`src/rtl/tqvp_ofdm_mapper_pkg.sv`:
```
// Shared encodings and mapping helpers for the OFDM constellation mapper.
// Holds mode/state enums, the register map and the Gray-to-level tables.
package ofdm_map_pkg;

  typedef enum logic [1:0] {
    MODE_BPSK  = 2'd0,
    MODE_QPSK  = 2'd1,
    MODE_16QAM = 2'd2,
    MODE_64QAM = 2'd3
  } mode_t;

  typedef enum logic [1:0] {
    ST_IDLE  = 2'd0,
    ST_LOAD  = 2'd1,
    ST_MAP   = 2'd2,
    ST_FLUSH = 2'd3
  } state_t;

  localparam logic [3:0] ADDR_CTRL   = 4'h0;
  localparam logic [3:0] ADDR_STATUS = 4'h1;
  localparam logic [3:0] ADDR_IN     = 4'h2;
  localparam logic [3:0] ADDR_SYM    = 4'h3;
  localparam logic [3:0] ADDR_I      = 4'h4;
  localparam logic [3:0] ADDR_Q      = 4'h5;
  localparam logic [3:0] ADDR_POP    = 4'h6;
  localparam logic [3:0] ADDR_OCNT   = 4'h7;
  localparam logic [3:0] ADDR_CLR    = 4'h8;

  function automatic logic [2:0] bits_per_sym(mode_t m);
    logic [2:0] b;
    b = 3'd1;
    case (m)
      MODE_BPSK:  b = 3'd1;
      MODE_QPSK:  b = 3'd2;
      MODE_16QAM: b = 3'd4;
      MODE_64QAM: b = 3'd6;
      default:    b = 3'd1;
    endcase
    return b;
  endfunction

  // k is the number of bits on this axis; b[k-1] is the MSB of the Gray code.
  function automatic logic signed [3:0] gray_level(logic [2:0] b, logic [1:0] k);
    logic signed [3:0] lvl;
    lvl = 4'sd0;
    case (k)
      2'd1: lvl = b[0] ? -4'sd1 : 4'sd1;
      2'd2: begin
        case (b[1:0])
          2'b00:   lvl = -4'sd3;
          2'b01:   lvl = -4'sd1;
          2'b11:   lvl = 4'sd1;
          default: lvl = 4'sd3;
        endcase
      end
      default: begin
        case (b)
          3'b000:  lvl = -4'sd7;
          3'b001:  lvl = -4'sd5;
          3'b011:  lvl = -4'sd3;
          3'b010:  lvl = -4'sd1;
          3'b110:  lvl = 4'sd1;
          3'b111:  lvl = 4'sd3;
          3'b101:  lvl = 4'sd5;
          default: lvl = 4'sd7;
        endcase
      end
    endcase
    return lvl;
  endfunction

  // Returns {Q[3:0], I[3:0]} for the symbol bits b (b[0] consumed first).
  function automatic logic [7:0] map_symbol(mode_t m, logic [5:0] b);
    logic signed [3:0] i_lvl;
    logic signed [3:0] q_lvl;
    i_lvl = 4'sd0;
    q_lvl = 4'sd0;
    case (m)
      MODE_BPSK: begin
        i_lvl = gray_level({2'b00, b[0]}, 2'd1);
      end
      MODE_QPSK: begin
        i_lvl = gray_level({2'b00, b[0]}, 2'd1);
        q_lvl = gray_level({2'b00, b[1]}, 2'd1);
      end
      MODE_16QAM: begin
        i_lvl = gray_level({1'b0, b[1:0]}, 2'd2);
        q_lvl = gray_level({1'b0, b[3:2]}, 2'd2);
      end
      default: begin
        i_lvl = gray_level(b[2:0], 2'd3);
        q_lvl = gray_level(b[5:3], 2'd3);
      end
    endcase
    return {q_lvl, i_lvl};
  endfunction

endpackage

```
`src/rtl/tqvp_ofdm_mapper_if.sv`:
```
// TinyQV peripheral register bus. A write happens in every cycle data_write is
// high (no ready/back-pressure); data_out is combinational on address.
interface tqvp_ofdm_mapper_if;
  logic [3:0] address;
  logic       data_write;
  logic [7:0] data_in;
  logic [7:0] data_out;

  modport master (output address, output data_write, output data_in, input data_out);
  modport slave  (input address, input data_write, input data_in, output data_out);
endinterface

```
`src/rtl/tqvp_ofdm_mapper_sync_fifo.sv`:
```
// Single-clock FIFO with occupancy count. Push when full and pop when empty
// are ignored; both decisions use the pre-cycle occupancy.
module sync_fifo #(
  parameter int WIDTH = 8,
  parameter int DEPTH = 4
) (
  input  logic                     clk,
  input  logic                     rst_n,
  input  logic                     clr,
  input  logic                     push,
  input  logic [WIDTH-1:0]         wdata,
  input  logic                     pop,
  output logic [WIDTH-1:0]         rdata,
  output logic [$clog2(DEPTH):0]   count,
  output logic                     full,
  output logic                     empty
);
  localparam int AW = $clog2(DEPTH);
  localparam logic [AW:0] FULL_CNT = DEPTH[AW:0];

  logic [WIDTH-1:0] mem [DEPTH];
  logic [AW-1:0]    wr_ptr;
  logic [AW-1:0]    rd_ptr;
  logic             do_push;
  logic             do_pop;

  assign full    = (count == FULL_CNT);
  assign empty   = (count == '0);
  assign do_push = push && !full && !clr;
  assign do_pop  = pop && !empty && !clr;
  assign rdata   = mem[rd_ptr];

  always_ff @(posedge clk) begin
    if (do_push) mem[wr_ptr] <= wdata;
  end

  always_ff @(posedge clk or negedge rst_n) begin
    if (!rst_n) begin
      wr_ptr <= '0;
      rd_ptr <= '0;
      count  <= '0;
    end else if (clr) begin
      wr_ptr <= '0;
      rd_ptr <= '0;
      count  <= '0;
    end else begin
      if (do_push) wr_ptr <= wr_ptr + 1'b1;
      if (do_pop)  rd_ptr <= rd_ptr + 1'b1;
      case ({do_push, do_pop})
        2'b10:   count <= count + 1'b1;
        2'b01:   count <= count - 1'b1;
        default: count <= count;
      endcase
    end
  end
endmodule

```
`src/rtl/tqvp_ofdm_mapper.sv`:
```
// OFDM constellation mapper peripheral: byte FIFO -> bit accumulator -> Gray
// mapper -> symbol FIFO, with an IDLE/LOAD/MAP/FLUSH sequencer.
module tqvp_ofdm_mapper
  import ofdm_map_pkg::*;
#(
  parameter int IQ_W      = 4,
  parameter int IN_DEPTH  = 4,
  parameter int OUT_DEPTH = 8
) (
  input  logic                     clk,
  input  logic                     rst_n,
  input  logic [7:0]               ui_in,
  output logic [7:0]               uo_out,
  tqvp_ofdm_mapper_if.slave        bus
);
  localparam int IW = $clog2(IN_DEPTH) + 1;
  localparam int OW = $clog2(OUT_DEPTH) + 1;
  localparam int SW = 2 * IQ_W;

  logic   enable;
  mode_t  mode_reg;
  mode_t  mode_q;
  logic   flush_p;
  logic   ovf;
  logic   udf;
  state_t state;
  logic [15:0] acc;
  logic [3:0]  cnt;

  logic wr_ctrl, soft_clr, bus_push, bus_pop, w1c;
  assign wr_ctrl  = bus.data_write && (bus.address == ADDR_CTRL);
  assign soft_clr = wr_ctrl && bus.data_in[4];
  assign bus_push = bus.data_write && (bus.address == ADDR_IN);
  assign bus_pop  = bus.data_write && (bus.address == ADDR_POP);
  assign w1c      = bus.data_write && (bus.address == ADDR_CLR);

  logic [7:0]    in_head;
  logic [IW-1:0] in_count;
  logic          in_full, in_empty, in_pop;
  logic [SW-1:0] out_head, out_wdata;
  logic [OW-1:0] out_count;
  logic          out_full, out_empty, emit;

  assign in_pop = (state == ST_LOAD);
  // out_full is the registered occupancy, so a same-cycle pop never frees a slot early.
  assign emit   = !out_full && ((state == ST_MAP) || (state == ST_FLUSH));

  sync_fifo #(.WIDTH(8), .DEPTH(IN_DEPTH)) u_in_fifo (
    .clk   (clk),
    .rst_n (rst_n),
    .clr   (soft_clr),
    .push  (bus_push),
    .wdata (bus.data_in),
    .pop   (in_pop),
    .rdata (in_head),
    .count (in_count),
    .full  (in_full),
    .empty (in_empty)
  );

  sync_fifo #(.WIDTH(SW), .DEPTH(OUT_DEPTH)) u_out_fifo (
    .clk   (clk),
    .rst_n (rst_n),
    .clr   (soft_clr),
    .push  (emit),
    .wdata (out_wdata),
    .pop   (bus_pop),
    .rdata (out_head),
    .count (out_count),
    .full  (out_full),
    .empty (out_empty)
  );

  // Bits above the live count are always zero, so flush padding comes for free.
  logic [7:0]             sym4;
  logic signed [3:0]      lvl_i, lvl_q;
  logic signed [IQ_W-1:0] ext_i, ext_q;
  assign sym4      = map_symbol(mode_q, acc[5:0]);
  assign lvl_i     = sym4[3:0];
  assign lvl_q     = sym4[7:4];
  assign ext_i     = IQ_W'(lvl_i);
  assign ext_q     = IQ_W'(lvl_q);
  assign out_wdata = {ext_q, ext_i};

  logic [3:0] b_idle, b_act, cnt_load, cnt_after;
  assign b_idle    = {1'b0, bits_per_sym(mode_reg)};
  assign b_act     = {1'b0, bits_per_sym(mode_q)};
  assign cnt_load  = cnt + 4'd8;
  assign cnt_after = cnt - b_act;

  always_ff @(posedge clk or negedge rst_n) begin
    if (!rst_n) begin
      state  <= ST_IDLE;
      acc    <= '0;
      cnt    <= '0;
      mode_q <= MODE_BPSK;
    end else if (soft_clr) begin
      state  <= ST_IDLE;
      acc    <= '0;
      cnt    <= '0;
      mode_q <= MODE_BPSK;
    end else begin
      case (state)
        ST_IDLE: begin
          if (enable && (cnt >= b_idle)) begin
            state  <= ST_MAP;
            mode_q <= mode_reg;
          end else if (enable && !in_empty) begin
            state  <= ST_LOAD;
            mode_q <= mode_reg;
          end else if (flush_p && (cnt != 4'd0)) begin
            state  <= ST_FLUSH;
            mode_q <= mode_reg;
          end
        end
        ST_LOAD: begin
          acc   <= acc | ({8'h00, in_head} << cnt);
          cnt   <= cnt_load;
          state <= (cnt_load >= b_act) ? ST_MAP : ST_IDLE;
        end
        ST_MAP: begin
          if (!out_full) begin
            acc <= acc >> b_act;
            cnt <= cnt_after;
            if ((cnt_after < b_act) || !enable) state <= ST_IDLE;
          end
        end
        default: begin
          if (!out_full) begin
            acc   <= '0;
            cnt   <= '0;
            state <= ST_IDLE;
          end
        end
      endcase
    end
  end

  always_ff @(posedge clk or negedge rst_n) begin
    if (!rst_n) begin
      enable   <= 1'b0;
      mode_reg <= MODE_BPSK;
      flush_p  <= 1'b0;
      ovf      <= 1'b0;
      udf      <= 1'b0;
    end else if (soft_clr) begin
      enable   <= 1'b0;
      mode_reg <= MODE_BPSK;
      flush_p  <= 1'b0;
      ovf      <= 1'b0;
      udf      <= 1'b0;
    end else begin
      flush_p <= wr_ctrl && bus.data_in[3];
      if (wr_ctrl) begin
        enable   <= bus.data_in[0];
        mode_reg <= mode_t'(bus.data_in[2:1]);
      end
      if (bus_push && in_full)         ovf <= 1'b1;
      else if (w1c && bus.data_in[4])  ovf <= 1'b0;
      if (bus_pop && out_empty)        udf <= 1'b1;
      else if (w1c && bus.data_in[5])  udf <= 1'b0;
    end
  end

  logic signed [IQ_W-1:0] head_i, head_q;
  assign head_i = out_head[IQ_W-1:0];
  assign head_q = out_head[SW-1:IQ_W];

  logic [7:0] rdata;
  always_comb begin
    rdata = 8'h00;
    case (bus.address)
      ADDR_CTRL:   rdata = {5'b00000, mode_reg, enable};
      ADDR_STATUS: rdata = {state, udf, ovf, out_empty, out_full, in_empty, in_full};
      ADDR_IN:     rdata = 8'(in_count);
      ADDR_SYM:    rdata = out_empty ? 8'h00 : {head_q[3:0], head_i[3:0]};
      ADDR_I:      rdata = out_empty ? 8'h00 : 8'(head_i);
      ADDR_Q:      rdata = out_empty ? 8'h00 : 8'(head_q);
      ADDR_OCNT:   rdata = 8'(out_count);
      default:     rdata = 8'h00;
    endcase
  end
  assign bus.data_out = rdata;

  // Bit 0 is the UART TX pin on the host and must stay low.
  assign uo_out = {4'b0000, out_full, !out_empty, (state != ST_IDLE), 1'b0};

  logic unused_ok;
  assign unused_ok = &{1'b0, ui_in};
endmodule

```
`src/flat_wrapper.sv`:
```
// flat-port wrapper written by rule: the top's interface ports become plain ports
module tqvp_ofdm_mapper_flat import ofdm_map_pkg::*;
#(
  parameter int IQ_W      = 4,
  parameter int IN_DEPTH  = 4,
  parameter int OUT_DEPTH = 8
)
  (clk, rst_n, ui_in, uo_out, bus_address, bus_data_write, bus_data_in, bus_data_out);
  tqvp_ofdm_mapper_if bus_i ();
  input  logic clk;
  input  logic rst_n;
  input  logic [7:0] ui_in;
  output logic [7:0] uo_out;
  input wire logic [$bits(bus_i.address)-1:0] bus_address;
  input wire logic [$bits(bus_i.data_write)-1:0] bus_data_write;
  input wire logic [$bits(bus_i.data_in)-1:0] bus_data_in;
  output wire logic [$bits(bus_i.data_out)-1:0] bus_data_out;
  assign bus_i.address = bus_address;
  assign bus_i.data_write = bus_data_write;
  assign bus_i.data_in = bus_data_in;
  assign bus_data_out = bus_i.data_out;
  tqvp_ofdm_mapper #(.IQ_W(IQ_W), .IN_DEPTH(IN_DEPTH), .OUT_DEPTH(OUT_DEPTH)) u_core (.clk(clk), .rst_n(rst_n), .ui_in(ui_in), .uo_out(uo_out), .bus(bus_i));
endmodule
```
`config.mk`:
```
export PLATFORM = ihp-sg13g2
export DESIGN_NAME = tqvp_ofdm_mapper_flat
export DESIGN_NICKNAME = d
export VERILOG_FILES = /design/src/rtl/tqvp_ofdm_mapper_pkg.sv /design/src/rtl/tqvp_ofdm_mapper_if.sv /design/src/rtl/tqvp_ofdm_mapper_sync_fifo.sv /design/src/rtl/tqvp_ofdm_mapper.sv /design/src/flat_wrapper.sv
export SDC_FILE = /design/constraint.sdc
export NUM_CORES = 1
export LEC_CHECK = 0
export ABC_AREA = 1
export BUFFER_PORTS_ARGS = -buffer_cell sg13g2_buf_2
export CAP_MARGIN = 20
export CORE_MARGIN = 25
export CORE_UTILIZATION = 60
export CTS_CLUSTER_DIAMETER = 200
export DETAILED_ROUTE_END_ITERATION = 12
export PLACE_DENSITY = 0.85
export SLEW_MARGIN = 20
export SYNTH_ARGS = -nofsm -noshare
export SYNTH_HDL_FRONTEND = slang
export SYNTH_SLANG_ARGS = --single-unit
```
`constraint.sdc`:
```
create_clock -name clk -period 2.86 [get_ports clk]
set_clock_uncertainty 0.1 [all_clocks]
set_input_delay 0.715 -clock clk [delete_from_list [all_inputs] [get_ports clk]]
set_output_delay 0.715 -clock clk [all_outputs]
set_load 0.02 [all_outputs]
```
Yosys cells after proc, flatten, opt, wreduce, memory -nomap -nowiden
Memory sizes are Yosys's and may differ from the RTL's.
Index checks and enable logic that the tools add are counted.
{"block": "op_classes", "add_sub_neg": 10, "mul": 0, "n_div": 0, "order_cmp": 3, "eq_ne": 45, "shifts": 2, "mux": 63, "n_bitwise": 1, "reduce_logical": 57}
{"op": "one-hot mux 4 bit (7 select lines)", "n": 2}
{"op": "one-hot mux 8 bit (7 select lines)", "n": 1}
{"op": "2-to-1 mux 16 bit", "n": 3}
{"op": "one-hot mux 16 bit (3 select lines)", "n": 1}
{"op": "one-hot mux 4 bit (3 select lines)", "n": 4}
{"op": "2-to-1 mux 2 bit", "n": 19}
{"op": "2-to-1 mux 4 bit", "n": 6}
{"op": "2-to-1 mux 8 bit", "n": 3}
{"op": "one-hot mux 3 bit (4 select lines)", "n": 2}
{"op": "logical AND 1 bit", "n": 22}
{"op": "equality test 3 bit (second input constant)", "n": 7}
{"op": "equality test 2 bit (second input constant)", "n": 10}
{"op": "equality test 4 x 3 -> 1 bit (second input constant)", "n": 4}
{"op": "bitwise OR 16 bit", "n": 1}
{"op": "one-hot mux 4 bit (2 select lines)", "n": 2}
{"op": "<< shifter 8 x 4 -> 16 bit", "n": 1}
{"op": ">> shifter 16 x 3 -> 16 bit", "n": 1}
{"op": "2-to-1 mux 3 bit", "n": 5}
{"op": "equality test 2 x 1 -> 1 bit (second input constant)", "n": 7}
{"op": "nonzero test 2 bit", "n": 7}
{"op": "2-to-1 mux 1 bit", "n": 13}
{"op": "equality test 3 x 2 -> 1 bit (second input constant)", "n": 4}
{"op": "nonzero test 3 bit", "n": 4}
{"op": "logical NOT 2 bit", "n": 5}
{"op": "other kinds (28)", "n": 47}
{"block": "word_totals", "regBits": 47, "latchBits": 0, "ramBits": 96, "rom_bits": 0, "input_bits": 23, "output_inout_bits": 16, "word_cells": 198, "mem_count": 2}
{"memory": "u_core.u_out_fifo.mem", "depth": 8, "word_bits": 8, "read_ports": 1, "rd_ports_with_merged_regs": 0, "wr": 1, "line": "tqvp_ofdm_mapper_sync_fifo.sv:21", "rtl": "logic [WIDTH-1:0] mem [DEPTH];"}
{"memory": "u_core.u_in_fifo.mem", "depth": 4, "word_bits": 8, "read_ports": 1, "rd_ports_with_merged_regs": 0, "wr": 1, "line": "tqvp_ofdm_mapper_sync_fifo.sv:21"}

Longest topological paths before layout
Gate-level depths: netlist of the first run.
{"block": "depth", "word_depth": 9, "mapped_depth": 16, "ltp_nobuf": 14}

By module
A second synthesis of the first run with hierarchy kept.
{"block": "unflattened", "hier_cells": 1106, "area_unflattened_um2": 15132.6}
{"mod": "sync_fifo at u_core.u_out_fifo", "instances": 1, "cells_per_inst": 430, "area_per_inst_um2": 6686.0, "seq_area_each_um2": 3625.2}
{"mod": "tqvp_ofdm_mapper", "instances": 1, "cells_per_inst": 460, "area_per_inst_um2": 5088.4, "seq_area_each_um2": 1469.7}
{"mod": "sync_fifo at u_core.u_in_fifo", "instances": 1, "cells_per_inst": 216, "area_per_inst_um2": 3358.2, "seq_area_each_um2": 1910.6}

Worst setup path before layout of the first run
Ideal clock, no wire load.
{"block": "synth_timing", "kind": "input port to output port", "from": "input port bus_address[2]", "to": "output port bus_data_out[2]", "arrival_ns": 1.432, "slack_ns": 0.613, "stages": 7, "path_buffers": 0, "path_cell_list": "nor2_1 inv_1 nor3_1 inv_1 o21ai_1 a21oi_1 nand3_1"}
{"block": "synth_between", "elab_chain_len": 2, "elab_cells_between_ends": 8, "cone_classes": "eq/ne: 6; mux: 1; reduce/logical: 1"}
{"element": "from (decl)", "line": "flat_wrapper.sv:14", "rtl": "input wire logic [$bits(bus_i.address)-1:0] bus_address;"}
{"element": "equality test 4 x 3 -> 1 bit (tied with other cells)", "line": "tqvp_ofdm_mapper.sv:172", "rtl": "case (bus.address)"}
{"element": "one-hot mux 8 bit (7 select lines) (*)", "line": "tqvp_ofdm_mapper.sv:172"}
{"element": "to (decl)", "line": "flat_wrapper.sv:17", "rtl": "output wire logic [$bits(bus_i.data_out)-1:0] bus_data_out;"}
Mark *: on every way between the ends. The rest lies on a longest branch, timed or not.

Final worst setup path of the first run
{"block": "layout_timing", "from": "register u_core.u_out_fifo.rd_ptr[0]", "to": "output port bus_data_out[4]"}
{"block": "layout_between", "elab_chain_len": 3, "elab_cells_between_ends": 5, "cone_classes": "mux: 4; memory: 1"}
{"element": "from (decl)", "line": "tqvp_ofdm_mapper_sync_fifo.sv:23", "rtl": "logic [AW-1:0] rd_ptr;"}
{"element": "from (signal assigned)", "line": "tqvp_ofdm_mapper_sync_fifo.sv:48", "rtl": "if (do_pop) rd_ptr <= rd_ptr + 1'b1;"}
{"element": "memory read (8 x 8 bit) (*)"}
{"element": "2-to-1 mux 8 bit, on equally long branches", "line": "tqvp_ofdm_mapper.sv:178, tqvp_ofdm_mapper.sv:176, tqvp_ofdm_mapper.sv:177"}
{"element": "one-hot mux 8 bit (7 select lines) (*)", "line": "tqvp_ofdm_mapper.sv:172"}
Marks and branches as above.

==> results of run 1 <==
[critical path: stages, from the launching register on]
cell and delay (ns):
dfrbpq_1 0.25, buf_2 0.15, buf_2 0.14, inv_1 0.17, nand2b_1 0.08, nand3_1 0.12, nand3_1 0.08, nand3_1 0.18
o21ai_1 0.13, nand2b_1 0.09, buf_2 0.11
[kinds of logic (layout without fill, tap and decap cells)]
group / count (synthesis) / count (layout) / share of synthesized area (%)
AO/OA/AOI/OAI: 220 / 220 / 14.8
XOR/XNOR: 11 / 11 / 1.11
multiplexers: 28 / 28 / 3.52
flip-flops: 135 / 135 / 45.8
other: 2 / 93 / 0.101
buffers and inverters: 178 / 254 / 8.31
AND/OR/NAND/NOR: 466 / 466 / 26.3
[final timing paths]
| path | startpoint | endpoint | slack (ns) | cells after the start |
|---|---|---|---|---|
| setup / recovery | u_core.u_out_fifo.rd_ptr[0]$_DFFE_PN0P_ | bus_data_out[4] | 0.16 | 10 |
| hold / removal | u_core.u_in_fifo.mem[2][6]$_DFFE_PP_ | u_core.u_in_fifo.mem[2][6]$_DFFE_PP_ | 0.19 | 2 |
| setup reg to reg | u_core.u_out_fifo.count[0]$_DFFE_PN0P_ | u_core.u_out_fifo.mem[2][2]$_DFFE_PP_ | 0.75 | 11 |
| hold reg to reg | u_core.u_in_fifo.mem[2][6]$_DFFE_PP_ | u_core.u_in_fifo.mem[2][6]$_DFFE_PP_ | 0.19 | 2 |
| max in group asynchronous | rst_n | u_core.u_in_fifo.count[2]$_DFFE_PN0P_ | 1.59 | 3 |
| min in group asynchronous | rst_n | u_core.acc[6]$_DFFE_PN0P_ | 0.51 | 1 |
[per-stage QoR]
step | utilization, % | power [mW] | hold WS, ns | worst slack [ns] | cells
2_1_floorplan | - | 5.82 | 0.166 | 0.613 | 1131
3_3_place_gp | 65.0 | 6.43 | 0.176 | 0.329 | 1151
3_5_place_dp | 65.0 | 6.54 | 0.181 | 0.258 | 1151
4_1_cts | 71.6 | 8.92 | 0.189 | 0.164 | 1207
5_1_grt | 71.6 | 9.43 | 0.196 | 0.000456 | 1207
6_report | 71.6 | 8.97 | 0.189 | 0.158 | 1207
[timing repair]
action,4_1_cts,5_1_grt
setup endpoints to repair,0,1
resized for setup,0,1
endpoints found under the hold margin,0,0
hold buffers,0,0
[layout by cell type (no fill, tap or decap), drive strengths merged]
| master | Yosys | final |
|---|---|---|
| xnor2 | 11 | 11 |
| nand3 | 81 | 81 |
| nor2b | 10 | 10 |
| tiehi | 1 | 88 |
| inv | 114 | 121 |
| tielo | 1 | 5 |
| nand2b | 21 | 21 |
| and2 | 1 | 1 |
| buf | 64 | 133 |
| nor2 | 92 | 92 |
| a21oi | 64 | 64 |
| a21o | 5 | 5 |
| nand4 | 8 | 8 |
| nand2 | 223 | 223 |
| o21ai | 119 | 119 |
| nor4 | 2 | 2 |
| mux2 | 28 | 28 |
| and3 | 1 | 1 |
| nand3b | 3 | 3 |
| a221oi | 14 | 14 |
| a22oi | 18 | 18 |
| nor3 | 24 | 24 |
| dfrbpq | 135 | 135 |
[layout make-up]
cell class	count	area (um2)	share of cell area, %
multi-input combinational	725	6600	39.5
clock buffer	49	1500	8.99
tie	93	675	4.03
timing repair buffer	84	664	3.97
inverter	114	635	3.80
sequential	135	6610	39.5
clock inverter	7	38.1	0.228
[where the power goes]
part,internal [mW],switching (mW)
sequential,3.59,0.327
combinational,0.935,1.77
clock,1.66,0.682
total,6.19,2.78
[metal layers]
layer	up-vias	GRT usage, %	wire (um)
Metal4	4	0	1630
Metal5	-	0	4
Metal1	3766	-	-
Metal2	3400	23.8	14800
Metal3	319	14.7	12800
==> impl_metrics.csv, run 1 <==
group,metric,value,unit
global_route,grt-ovfl-total,0,
die,core_area,23400,um2
layout,drive_gt1_share,9.28,%
synth,netlist_top_cells_area,"dfrbpq_1 (46%), nand2_1 (11%), o21ai_1 (7.5%), nand3_1 (5.1%), inv_1 (4.1%)",
timing,rsz0062_at_grt,"no",
global_route,grt_usage,9.37,%
detailed_routing,vias,7489,
layout,regMostFlops,"u_core.u_out_fifo.mem",
timing,hold_violations,0,
timing,maxSlewViolCount,0,
timing,drv_fanout,1,
critical_path,cp.required,2.05,ns
synth,yosysWarnings,1,
detailed_routing,wirelength,29200,um
min_path,hold_path_class,"register to register",
synth,ys.flop_type,"dfrbpq_1",
critical_path,crit_fanout,8,
clock_tree,clockBufferDepth,3,
die,taps,0,
timing,setup_viol,0,
detailed_routing,drcViolationCount,0,
die,io_pins,39,
timing,worst_pin_slew,0.787,ns
synth,synth_seq_cells,135,
placed_design,place.port_buffers,25,
placed_design,hpwl,21800,um
timing,post-route-period-util,94.5,%
clock_tree,cts_tree,"done",
layout,final_nets,1225,
die,die-area,42100,um2
run_status,outcome,"finished, violations left",
critical_path,critical_path_class,"register to output pin",
die,die_y,205,um
timing,fmax,370,MHz
die,die_x,205,um
die,rows,40,
clock_tree,cts.sinks,135,
clock_tree,cts.clk_slew.worst_paths,0.02,ns
synth,synth.distinct_cells,33,
detailed_routing,final_antenna_net_count,0,
critical_path,end_kind,"output pin",
detailed_routing,vias_per_cell,6.20,
detailed_routing,drt-wirelength-per-cell,24.2,um
placed_design,routabilityCongestion,0.510,
synth,synth_common_cells,"nand2_1 (215), dfrbpq_1 (135), o21ai_1 (119)",
clock_tree,cts_root_buffer,"buf_8",
clock_tree,clk_latency,0.37,ns
power,p_per_area,536,nW/um2
clock_tree,postCtsSetupRepairBufs,0,
power,p_leak,526,nW
placed_design,place_area,15200,um2
critical_path,critPathLaunchType,"register",
global_route,antenna_found_initial,0,
global_route,grt_pass1_wl,46600,um
detailed_routing,drt-initial-drc-count,466,
clock_tree,htree_levels,5,
layout,reg.largest.list,"u_core.u_out_fifo.mem (56), u_core.u_in_fifo.mem (32), u_core.acc (16)",
run,drv_cap,0,
synth,synth_most_common_cell,"nand2_1",
detailed_routing,first_pass_iters,5,
timing,slew_headroom,68.6,%
power,peakVddDrop,0.0134,V
global_route,grt_pass1_vias,7326,
layout,post-route-cell-area,16700,um2
synth,yosysTopAreaCell,"dfrbpq_1",
synth,yosysTopAreaCellShare,45.8,%
layout,fillCellCount,1056,
synth,yosysSeqAreaShare,45.8,%
synth,syn_inst,1040,
layout,largest_reg_flops,56,
synth,syn_avg_cell_area,13.9,um2
clock_tree,cts_buffers,49,
layout,antennaDiodeCount,0,
global_route,grt_max_degree,17,
die,start_util,61.7,%
synth,netlist_area,14400,um2
timing,setup_tns,0,ns
layout,syn_to_final_growth,16.0,%
run_status,violations,"max-fanout violations",
critical_path,worst-endpoint-arrival,1.89,ns
timing,final.min_clock_period,2.70,ns
No activity file was read; power rests on OpenSTA's default activity.
==> inputs of run 2 (changes only) <==
--- a/config.mk
+++ b/config.mk
@@ -5,14 +5,15 @@
 export SDC_FILE = /design/constraint.sdc
 export NUM_CORES = 1
 export LEC_CHECK = 0
-export ABC_AREA = 1
-export BUFFER_PORTS_ARGS = -buffer_cell sg13g2_buf_2
+export ABC_AREA = 0
 export CAP_MARGIN = 20
 export CORE_MARGIN = 25
 export CORE_UTILIZATION = 60
 export CTS_CLUSTER_DIAMETER = 200
 export DETAILED_ROUTE_END_ITERATION = 12
-export PLACE_DENSITY = 0.85
+export DONT_BUFFER_PORTS = 1
+export PLACE_DENSITY = 0.84
+export RECOVER_POWER = 25
 export SLEW_MARGIN = 20
 export SYNTH_ARGS = -nofsm -noshare
 export SYNTH_HDL_FRONTEND = slang
==> impl_metrics.csv, run 2 <==
group,metric,value,unit
run_status,outcome,"finished, violations left",
run_status,violations,"max-fanout violations",
die,io_pins,39,
critical_path,reg2reg_slack,1.04,ns
timing,setup_tns,0,ns
die,die_x,206,um
clock_tree,cts_buffers,49,
timing,drv_fanout,1,
critical_path,crit_fanout,8,
min_path,hold_depth,2,
power,p_per_area,546,nW/um2
placed_design,place_ws,0.579,ns
power,p_leak,574,nW
synth,netlist_area,14600,um2
critical_path,slowest_delay,0.41,ns
detailed_routing,first_pass_iters,5,
clock_tree,clockBufferDepth,3,
die,start_util,62.3,%
global_route,grt_max_degree,48,
layout,final_common_cell,"dfrbpq_1",
die,die-area,42500,um2
die,core_area,23500,um2
critical_path,path_cells,"buf_8, mux4_1, nand2_1, a21oi_1, a22oi_1, o21ai_1",
timing,fin_ws,0.193,ns
detailed_routing,vias,6392,
placed_design,hpwl,19000,um
synth,syn_inst,827,
placed_design,place.port_buffers,0,
die,rows,40,
detailed_routing,drt-initial-drc-count,538,
detailed_routing,drcViolationCount,0,
global_route,grt_pass1_vias,6423,
synth,synth_most_common_cell,"dfrbpq_1",
layout,largest_reg_flops,56,
layout,final_cells,946,
synth,yosysSeqAreaShare,45.2,%
timing,maxSlewViolCount,0,
clock_tree,postCtsSetupRepairBufs,0,
timing,slew_headroom,78.3,%
synth,syn_avg_cell_area,17.7,um2
critical_path,critical_path_class,"register to output pin",
detailed_routing,vias_per_cell,6.76,
min_path,hold_path_class,"register to register",
layout,syn_to_final_growth,11.2,%
layout,regMostFlops,"u_core.u_out_fifo.mem",
detailed_routing,drt-wirelength-per-cell,28.8,um
global_route,grt_pass1_wl,43700,um
critical_path,critPathLaunchType,"register",
power,swShare,27.7,%
critical_path,end_kind,"output pin",
timing,setup_viol,0,
clock_tree,cts.clk_slew.worst_paths,0.02,ns
timing,rsz0062_at_grt,"no",
timing,worst_pin_slew,0.545,ns
layout,antennaDiodeCount,0,
clock_tree,cts_root_buffer,"buf_8",
detailed_routing,wirelength,27200,um
synth,ys.flop_type,"dfrbpq_1",
layout,final_nets,964,
timing,final.min_clock_period,2.67,ns
power,p_switching,2.47,mW
critical_path,r2r-end,"u_core.u_out_fifo.mem[2][6]$_DFFE_PP_",
critical_path,crit_family,"compound AO/OA/AOI/OAI gates",
timing,fmax,375,MHz
synth,synth.distinct_cells,40,
clock_tree,cts.sinks,135,
layout,reg.largest.list,"u_core.u_out_fifo.mem (56), u_core.u_in_fifo.mem (32), u_core.acc (16)",
synth,yosysTopAreaCell,"dfrbpq_1",
power,seqPwrFrac,44.2,%
synth,yosysTopAreaCellShare,45.2,%
synth,netlist_top_cells_area,"dfrbpq_1 (45%), mux4_1 (8.3%), mux2_1 (7.2%), o21ai_1 (4.3%), a21oi_1 (4.1%)",
timing,hold_violations,0,
synth,yosysWarnings,1,
timing,hold_slack,0.183,ns
clock_tree,clk_latency,0.37,ns
clock_tree,cts_resized,0,
timing,post-route-period-util,93.2,%
detailed_routing,final_antenna_net_count,0,
die,taps,0,
run,drv_cap,0,
critical_path,r2r.worst_path.cells,7,
clock_tree,cts_tree,"done",
critical_path,cp_slowest_cell,"dfrbpq_1",
layout,seqCellArea,6610,um2
min_path,min_to,"u_core.u_out_fifo.mem[4][1]$_DFFE_PP_",
clock_tree,ctsHoldBuffers,0,
power,power_frac_clock,26.4,%
power,p_int,6.43,mW
critical_path,worst-endpoint-arrival,1.85,ns
synth,synth_seq_cells,135,
min_path,min_from,"u_core.u_out_fifo.mem[4][1]$_DFFE_PP_",
critical_path,cp_num_buf_inv,1,
die,die_y,206,um
power,p_comb_share,29.3,%
power,peakVddDrop,0.00723,V
layout,layout_common_cells,"dfrbpq_1 (135), tiehi (88), nand2_1 (74), nor2_1 (70), o21ai_1 (69)",
synth,synth_common_cells,"dfrbpq_1 (135), nand2_1 (74), nor2_1 (70)",
placed_design,routabilityCongestion,0.501,
clock_tree,htree_levels,5,
global_route,antenna_found_initial,0,
layout,drive_gt1_share,9.51,%
global_route,grt_usage,8.77,%
layout,fin_util,69.3,%
layout,multi_input_area,6900,um2
critical_path,reg2reg_from,"u_core.u_out_fifo.count[2]$_DFFE_PN0P_",
layout,fillCellCount,998,
global_route,grt-ovfl-total,0,
critical_path,cp.required,2.05,ns
placed_design,dpl.cell_count,890,
-- run 2: cell count changes in the layout (fill, tap and decap cells not counted), sizes merged, moves of 27 or more --
cell and delta:
mux4 +32, o21ai -50, inv -91, nand3 -56, nand2 -147, buf -27
mux2 +31
-- run 2: cell families (layout without fill, tap and decap cells) --
kind of cell	count (synthesis)	count (layout)	synth area share [%]
other cells	2	93	0.0991
buf+inv	108	136	7.66
xor+xnor	19	19	1.88
mux	91	91	15.6
simple gates	287	287	17.0
compound gates	185	185	12.6
flops	135	135	45.2
-- run 2: power groups by stage --
| stage | sequential, mW | clock, mW | combinational (mW) |
|---|---|---|---|
| floorplan | 3.71 | 0 | 2.34 |
| CTS | 3.93 | 2.35 | 2.58 |
| global placement | 3.92 | 0 | 2.45 |
| global route | 3.99 | 2.45 | 2.85 |
| detailed placement | 3.94 | 0 | 2.52 |
| finish | 3.94 | 2.35 | 2.61 |
-- run 2: cell type report --
cell class | count | area share [%]
multi-input cells | 582 | 42.3
flip-flops and latches | 135 | 40.6
clock buffers | 49 | 9.23
tie cells | 93 | 4.14
repair buffers | 57 | 2.64
inverters | 23 | 0.813
clock inverters | 7 | 0.234
-- run 2: worst max-delay path by stage --
stage                                       startpoint              end  slack, ns  cells after the start
6_report       u_core.u_out_fifo.rd_ptr[0]$_DFFE_PN0P_  bus_data_out[5]       0.19                      6
5_1_grt        u_core.u_out_fifo.rd_ptr[0]$_DFFE_PN0P_  bus_data_out[5]       0.04                      6
4_1_cts        u_core.u_out_fifo.rd_ptr[0]$_DFFE_PN0P_  bus_data_out[5]       0.18                      6
3_5_place_dp   u_core.u_out_fifo.rd_ptr[0]$_DFFE_PN0P_  bus_data_out[5]       0.58                      6
3_3_place_gp   u_core.u_out_fifo.rd_ptr[0]$_DFFE_PN0P_  bus_data_out[4]       0.61                      6
2_1_floorplan                           bus_address[1]  bus_data_out[0]       0.68                      5
-- run 2: worst min-delay path, stage by stage (launching register included) --
cell,delay (ns)
dfrbpq_1,0.17
nand2_1,0.04
o21ai_1,0.04
-- run 2: metal layers --
metal / track usage (%) / vias to the layer above / part of all wire [%] / wire length, um
Metal5: 0 / - / 0.044 / 12
Metal2: 22.4 / 2944 / 51 / 14000
Metal4: 0.0728 / 6 / 4.8 / 1320
Metal1: - / 3160 / - / -
Metal3: 13.6 / 282 / 44 / 11900
-- run 2: per-stage QoR --
step           instance area, um2  total power [mW]
6_report                    16300              8.90
5_1_grt                     16300              9.28
4_1_cts                     16300              8.86
3_5_place_dp                14700              6.46
3_3_place_gp                14700              6.37
2_1_floorplan               15300              6.04
